==> src/rtl/tlc_pkg.sv <==
// rtl/tlc_pkg.sv - shared state encoding and default phase durations for tlc_one_way
package tlc_pkg;

  typedef enum logic [1:0] {
    S_RED     = 2'b00,
    S_GREEN   = 2'b01,
    S_YELLOW  = 2'b10,
    S_ILLEGAL = 2'b11
  } state_t;

  localparam int DEF_RED_CYCLES    = 5;
  localparam int DEF_GREEN_CYCLES  = 4;
  localparam int DEF_YELLOW_CYCLES = 2;
  localparam int DEF_CNT_W         = 8;

endpackage

==> src/rtl/tlc_phase_timer.sv <==
// rtl/tlc_phase_timer.sv - loadable up-counter with terminal-count flag for phase timing
module tlc_phase_timer #(
  parameter int CNT_W = 8
) (
  input  logic             clk,
  input  logic             rst_n,
  input  logic             load,
  input  logic [CNT_W-1:0] limit,
  output logic [CNT_W-1:0] count,
  output logic             tc
);

  // load restarts the phase at zero; tc marks the last cycle of the phase
  always_ff @(posedge clk or negedge rst_n) begin
    if (!rst_n) begin
      count <= '0;
    end else if (load) begin
      count <= '0;
    end else begin
      count <= count + CNT_W'(1);
    end
  end

  assign tc = (count == limit);

endmodule

==> src/rtl/tlc_one_way.sv <==
// rtl/tlc_one_way.sv - one-way traffic light RED->GREEN->YELLOW Moore FSM
// Optional status outputs (state_o, phase_done) under macro TLC_STATUS_EN.
module tlc_one_way
  import tlc_pkg::*;
#(
  parameter int RED_CYCLES    = DEF_RED_CYCLES,
  parameter int GREEN_CYCLES  = DEF_GREEN_CYCLES,
  parameter int YELLOW_CYCLES = DEF_YELLOW_CYCLES,
  parameter int CNT_W         = DEF_CNT_W
) (
  input  logic       clk,
  input  logic       clear,
  output logic       RED_out,
  output logic       YELLOW_out,
  output logic       GREEN_out
`ifdef TLC_STATUS_EN
  ,
  output logic [1:0] state_o,
  output logic       phase_done
`endif
);

  localparam logic [CNT_W-1:0] RED_LAST    = CNT_W'(RED_CYCLES - 1);
  localparam logic [CNT_W-1:0] GREEN_LAST  = CNT_W'(GREEN_CYCLES - 1);
  localparam logic [CNT_W-1:0] YELLOW_LAST = CNT_W'(YELLOW_CYCLES - 1);

  state_t           state;
  state_t           state_next;
  logic [CNT_W-1:0] count;
  logic [CNT_W-1:0] limit;
  logic             tc;
  logic             advance;

  function automatic logic [CNT_W-1:0] last_of(input state_t s);
    case (s)
      S_RED:    return RED_LAST;
      S_GREEN:  return GREEN_LAST;
      S_YELLOW: return YELLOW_LAST;
      default:  return '0;
    endcase
  endfunction

  assign limit = last_of(state);

  tlc_phase_timer #(
    .CNT_W (CNT_W)
  ) u_timer (
    .clk   (clk),
    .rst_n (clear),
    .load  (advance),
    .limit (limit),
    .count (count),
    .tc    (tc)
  );

  always_ff @(posedge clk or negedge clear) begin
    if (!clear) begin
      state <= S_RED;
    end else begin
      state <= state_next;
    end
  end

  // the illegal encoding shows RED and is forced back to a fresh RED phase
  always_comb begin
    state_next = state;
    advance    = tc;
    RED_out    = 1'b0;
    YELLOW_out = 1'b0;
    GREEN_out  = 1'b0;
    case (state)
      S_RED: begin
        RED_out = 1'b1;
        if (tc) state_next = S_GREEN;
      end
      S_GREEN: begin
        GREEN_out = 1'b1;
        if (tc) state_next = S_YELLOW;
      end
      S_YELLOW: begin
        YELLOW_out = 1'b1;
        if (tc) state_next = S_RED;
      end
      default: begin
        RED_out    = 1'b1;
        state_next = S_RED;
        advance    = 1'b1;
      end
    endcase
  end

`ifdef TLC_STATUS_EN
  logic [CNT_W-1:0] count_next;

  assign count_next = advance ? '0 : count + CNT_W'(1);
  assign state_o    = state;

  // registered from next-cycle values so the pulse stays a pure state decode
  always_ff @(posedge clk or negedge clear) begin
    if (!clear) begin
      phase_done <= 1'b0;
    end else begin
      phase_done <= (count_next == last_of(state_next));
    end
  end
`endif

endmodule

==> config.mk <==
export PLATFORM = asap7
export DESIGN_NAME = tlc_one_way
export DESIGN_NICKNAME = d
export VERILOG_FILES = /design/src/rtl/tlc_pkg.sv /design/src/rtl/tlc_phase_timer.sv /design/src/rtl/tlc_one_way.sv
export SDC_FILE = /design/constraint.sdc
export NUM_CORES = 1
export LEC_CHECK = 0
export BUFFER_PORTS_ARGS = -buffer_cell BUFx2_ASAP7_75t_R
export CAP_MARGIN = 20
export CORE_AREA = 1 1 5.1 5.3
export CORNER = WC
export DETAILED_ROUTE_END_ITERATION = 16
export DIE_AREA = 0 0 6.1 6.3
export PLACE_DENSITY = 0.65
export SKIP_CTS_REPAIR_TIMING = 1
export SLEW_MARGIN = 5
export SYNTH_ARGS = -nofsm -noshare
export SYNTH_HDL_FRONTEND = slang
export SYNTH_SLANG_ARGS = --single-unit
==> constraint.sdc <==
# times in ps, capacitances in fF
create_clock -name clk -period 560 [get_ports clk]
set_clock_uncertainty 5 [all_clocks]
set_input_delay 112 -clock clk [delete_from_list [all_inputs] [get_ports clk]]
set_output_delay 112 -clock clk [all_outputs]
set_load 2 [all_outputs]
==> results of run 1 <==
## synthesized netlist by cell type (all sizes together)
library cell	n
NOR2	3
NAND2	1
AND5	2
AND4	4
DFFASRHQN	10
OR3	3
AND3	6
XOR2	4
AND2	3
OR2	1
OAI21	4
OR5	1
INV	4
BUF	3
TIEHI	1
AO32	1
AO221	1
OA21	1
## worst max-delay path, stage by stage (launching register included)
cell         delay [ps]
DFFASRHQNx1         113
INVx1                40
AND2x2               44
NOR2x1               15
BUFx2                34
## state kept, by name, indices dropped and copies added, names as in the netlist
register / cells
state: 2
u_timer.count: 8
## final cells by class
type / instances / area [sq um]
Inverter: 4 / 0.175
Multi-Input combinational cell: 35 / 3.76
Tie cell: 10 / 0.437
Clock buffer: 3 / 0.219
Sequential cell: 10 / 3.79
Timing Repair Buffer: 4 / 0.292
Tap cell: 30 / 0.875
Fill cell: 82 / 6.85
## path summary, 6_finish.rpt
kind	start	end	slack, ps	depth (start not counted)
setup / recovery	state[0]	RED_out	140	4
hold / removal	clear	u_timer.count[4]	48	1
setup reg to reg	u_timer.count[1]	u_timer.count[7]	147	4
hold reg to reg	u_timer.count[4]	u_timer.count[4]	106	2
max in group asynchronous	clear	state[0]	479	1
min in group clk	u_timer.count[4]	u_timer.count[4]	106	2
## routing by layer
metal / share of wire, % / routed length, um / GRT usage, % / vias to the layer above
M1: - / - / - / 204
M2: 37 / 42 / 9.05 / 276
M3: 50 / 58 / 7.73 / 38
M4: 8.7 / 10 / 1.72 / 10
M5: 2.6 / 3 / 1.96 / 0
M6: 0 / 0 / 0 / 0
M7: 0 / 0 / 0 / -
## per-stage QoR
step	power (mW)	cells	setup slack [ps]
4_1_cts	0.0199	96	139
6_report	0.0197	96	140
5_1_grt	0.0206	96	129
2_1_floorplan	0.0103	62	160
3_3_place_gp	0.0107	93	149
3_5_place_dp	0.0107	93	148
## cells by family (layout without fill, tap and decap cells)
| family | Yosys count | count (layout) |
|---|---|---|
| simple gates | 24 | 24 |
| flops | 10 | 10 |
| compound gates | 7 | 7 |
| buf+inv | 7 | 11 |
| xor+xnor | 4 | 4 |
| other cells | 1 | 10 |
## power groups by stage
stage	registers [mW]	logic, mW	clock network, mW
3_3_place_gp	0.00983	0.000826	0
4_1_cts	0.00958	0.000827	0.00947
2_1_floorplan	0.00983	0.000446	0
3_5_place_dp	0.00983	0.000827	0
6_report	0.00959	0.000840	0.00930
5_1_grt	0.00957	0.000899	0.0101
==> results.sh, run 1 <==
export IMPL_synth_distinct_cells=22
export IMPL_end_kind="primary output"
export IMPL_cts_root_buf="BUFx2"
export IMPL_hp_class="in2async"
export IMPL_synth_compound_area_share_pct=10.3
export IMPL_cts_buffer_depth=2
export IMPL_ant_nets=0
export IMPL_post_synth_fa_ha_maj_area_fraction_pct=0
export IMPL_synth_xor_area_share_pct=7.94
export IMPL_rows=15
export IMPL_grt_pass1_vias=477
export IMPL_post_route_util_pct=58.2
export IMPL_power_density_mw_per_mm2=2070
export IMPL_grt_pass1_wl_um=196
export IMPL_totalWireLength_um=115
export IMPL_routed_via_count=528
export IMPL_yosys_area_share_simple_pct=28.3
export IMPL_die_area_sq_um=38.4
export IMPL_synth_top_area_share_pct=46.9
export IMPL_relSlewSlack_pct=68.9
export IMPL_synth_top_cell_by_area="DFFASRHQNx1"
export IMPL_slew_viol_final=0
export IMPL_yosys_warnings=1
export IMPL_start_kind="flip-flop"
export IMPL_final_cell_mix="DFFASRHQNx1 (10), TIEHIx1 (10), BUFx2 (7)"
export IMPL_finalHoldViolCount=0
export IMPL_rsz0062_at_grt="false"
export IMPL_cts_tree="done"
export IMPL_setup_violations=0
export IMPL_core_area_sq_um=16.4
export IMPL_start_util_pct=49.2
export IMPL_n_antenna_cell=0
export IMPL_p_seq_share_pct=48.6
export IMPL_pwr_share_comb_pct=4.3
export IMPL_drt_iter0_drc=7
export IMPL_dr_pass1_iters=2
export IMPL_synth_comb_area_leader="simple AND/OR/NAND/NOR gates"
export IMPL_hold_slack_ps=48.4
export IMPL_min_period_ps=420
export IMPL_die_x_um=6.10
export IMPL_gr_total_overflow=0
export IMPL_vdd_drop_max_mv=0.642
export IMPL_arrival_ps=303
export IMPL_port_buffers=4
export IMPL_status="completed"
export IMPL_drc=0
export IMPL_grt_usage_pct=4.15
export IMPL_synthTopCellsByArea="DFFASRHQNx1 (47%), XOR2x2 (7.9%), OAI21x1 (5.8%)"
export IMPL_critPathKind="reg2out"
export IMPL_swShare_pct=28.9
export IMPL_ys_seq_area_share_pct=46.9
export IMPL_finalCritPeriodShare_pct=75.0
export IMPL_maxCapViolCount=0
export IMPL_syn_to_final_growth_pct=18.2
export IMPL_placed_cell_area_sq_um=9.33
export IMPL_syn_cell_area_sq_um=8.08
export IMPL_fmax_ghz=2.38
export IMPL_internal_power_mw=0.0139
export IMPL_max_slew_worst_pin_slew_ps=99.4
export IMPL_netlist_instances=53
export IMPL_final_nets=70
export IMPL_pwr_share_clk_pct=47.2
export IMPL_final_area_sq_um=9.55
export IMPL_worstPathMaxFanout=5
export IMPL_cts_buffers=3
export IMPL_num_io_pins=5
export IMPL_p_sw_mw=0.00571
export IMPL_clk_pin_slew_ps=27
export IMPL_syn_avg_cell_area_sq_um=0.152
export IMPL_grt_max_degree=11
export IMPL_die_h_um=6.30
export IMPL_layout_drive_gt1_share_pct=28.8
export IMPL_htreeDepth=1
export IMPL_globalplace_congestion=0.502
export IMPL_hpwlAfterDp_um=86.4
export IMPL_routedWlPerCell_um=1.20
export IMPL_crit_required_ps=443
export IMPL_synth_seq_cells=10
export IMPL_p_leak_nw=103
export IMPL_clk_latency_ps=57
export IMPL_vias_per_cell=5.50
export IMPL_tns_ps=0
export IMPL_clock_sinks=10
Power figures use the tool's default switching activity.
==> run 2: changes to the inputs <==
==> constraint.sdc (replaced) <==
# times in ps, capacitances in fF
create_clock -name clk -period 430 [get_ports clk]
set_clock_uncertainty 5 [all_clocks]
set_input_delay 86 -clock clk [delete_from_list [all_inputs] [get_ports clk]]
set_output_delay 86 -clock clk [all_outputs]
set_load 2 [all_outputs]
==> results.sh, run 2 (synthesis results as in run 1) <==
export IMPL_grt_pass1_wl_um=213
export IMPL_routed_via_count=565
export IMPL_cts_tree="done"
export IMPL_status="completed"
export IMPL_final_cell_mix="BUFx2 (11), DFFASRHQNx1 (10), TIEHIx1 (10)"
export IMPL_ant_nets=0
export IMPL_critPathSlowestCell="DFFASRHQNx1"
export IMPL_hp_class="in2async"
export IMPL_largest_reg_flops=8
export IMPL_reg_top3="u_timer.count (8), state (2)"
export IMPL_gr_total_overflow=0
export IMPL_power_density_mw_per_mm2=3260
export IMPL_multiInputGateArea_sq_um=3.76
export IMPL_core_area_sq_um=16.4
export IMPL_cts_buffer_depth=2
export IMPL_regArea_sq_um=3.79
export IMPL_r2r_start="u_timer.count[3]"
export IMPL_cts_buffers=3
export IMPL_fillerInstances=88
export IMPL_layout_commonest_cell="BUFx2"
export IMPL_dr_pass1_iters=1
export IMPL_grt_pass1_vias=530
export IMPL_r2r_end="u_timer.count[7]"
export IMPL_drt_iter0_drc=0
export IMPL_die_area_sq_um=38.4
export IMPL_instances_no_fill=101
export IMPL_arrival_ps=307
export IMPL_finalCritPeriodShare_pct=92.7
export IMPL_max_slew_worst_pin_slew_ps=92.9
export IMPL_syn_to_final_growth_pct=24.0
export IMPL_rsz0062_at_grt="false"
export IMPL_reg2regPathDepth=4
export IMPL_reg2reg_slack_ps=60
export IMPL_slew_viol_final=0
export IMPL_port_buffers=4
export IMPL_crit_required_ps=339
export IMPL_rows=15
export IMPL_critPathBufInv=2
export IMPL_die_x_um=6.10
export IMPL_drc=0
export IMPL_htreeDepth=1
export IMPL_clock_sinks=10
export IMPL_start_kind="flip-flop"
export IMPL_dpl_cell_count=97
export IMPL_critPathKind="reg2out"
export IMPL_maxCapViolCount=0
export IMPL_hpwlAfterDp_um=93.4
export IMPL_setup_violations=0
export IMPL_top_register="u_timer.count"
export IMPL_final_nets=74
export IMPL_p_leak_nw=112
export IMPL_crit_family="flip-flops"
export IMPL_cp_cell_sequence="INVx1 -> AND2x2 -> NOR2x1 -> BUFx2"
export IMPL_layout_setup_ws_ps=31.6
export IMPL_num_io_pins=5
export IMPL_n_antenna_cell=0
export IMPL_clk_latency_ps=58
export IMPL_totalWireLength_um=123
export IMPL_finalHoldViolCount=0
export IMPL_clk_pin_slew_ps=31
export IMPL_hold_slack_ps=19.5
export IMPL_layout_drive_gt1_share_pct=33.8
export IMPL_vdd_drop_max_mv=0.999
export IMPL_cts_root_buf="BUFx2"
export IMPL_routedWlPerCell_um=1.22
export IMPL_globalplace_congestion=0.488
export IMPL_start_util_pct=49.2
export IMPL_grt_usage_pct=4.58
export IMPL_relSlewSlack_pct=71.0
export IMPL_max_stage_delay_ps=114
export IMPL_tns_ps=0
export IMPL_die_h_um=6.30
export IMPL_grt_max_degree=11
export IMPL_fmax_ghz=2.51
export IMPL_end_kind="primary output"
export IMPL_min_period_ps=398
export IMPL_place_ws_ps=58.6
export IMPL_worstPathMaxFanout=5
export IMPL_vias_per_cell=5.59
-- run 2: changes by cell type in the layout (fill, tap and decap cells not counted) --
cell   before  now
BUFx2       7   11
BUFx8       0    1
-- run 2: power by group --
| part | switching (mW) | total [mW] | internal [mW] | leakage [nW] |
|---|---|---|---|---|
| combinational | 0.000893 | 0.00108 | 0.0000990 | 86.5 |
| clock | 0.00751 | 0.0192 | 0.0116 | 6.13 |
| sequential | 0 | 0.0125 | 0.0124 | 19.4 |
-- run 2: metrics by stage --
stage	area, sq um	power [mW]	utilization (%)
global placement	9.62	0.0139	58.7
floorplan	8.47	0.0134	-
global route	10.0	0.0337	61.1
detailed placement	9.62	0.0139	58.7
CTS	10.0	0.0329	61.1
finish	10.0	0.0327	61.1
-- run 2: area by class of cell --
| class | instances | area share, % |
|---|---|---|
| Clock buffer | 4 | 3.93 |
| Inverter | 4 | 1.75 |
| Multi-Input combinational cell | 35 | 37.6 |
| Sequential cell | 10 | 37.8 |
| Tap cell | 30 | 8.73 |
| Tie cell | 10 | 4.37 |
| Timing Repair Buffer | 8 | 5.82 |
-- run 2: how the worst max path moves through the flow --
stage	startpoint	to	slack, ps	cells past startpoint
2_1_floorplan	u_timer.count[1]	u_timer.count[7]	30	5
3_3_place_gp	u_timer.count[3]	u_timer.count[7]	62	4
3_5_place_dp	u_timer.count[3]	u_timer.count[7]	59	4
4_1_cts	state[0]	RED_out	31	4
5_1_grt	state[0]	RED_out	22	4
6_report	state[0]	RED_out	32	4
-- run 2: metal layers --
| layer | up-vias | routed length (um) | track usage, % |
|---|---|---|---|
| M5 | 0 | 7 | 2.83 |
| M3 | 30 | 62 | 8.22 |
| M6 | 0 | 0 | 0 |
| M7 | - | 0 | 0 |
| M1 | 213 | - | - |
| M2 | 313 | 46 | 9.92 |
| M4 | 9 | 7 | 1.72 |
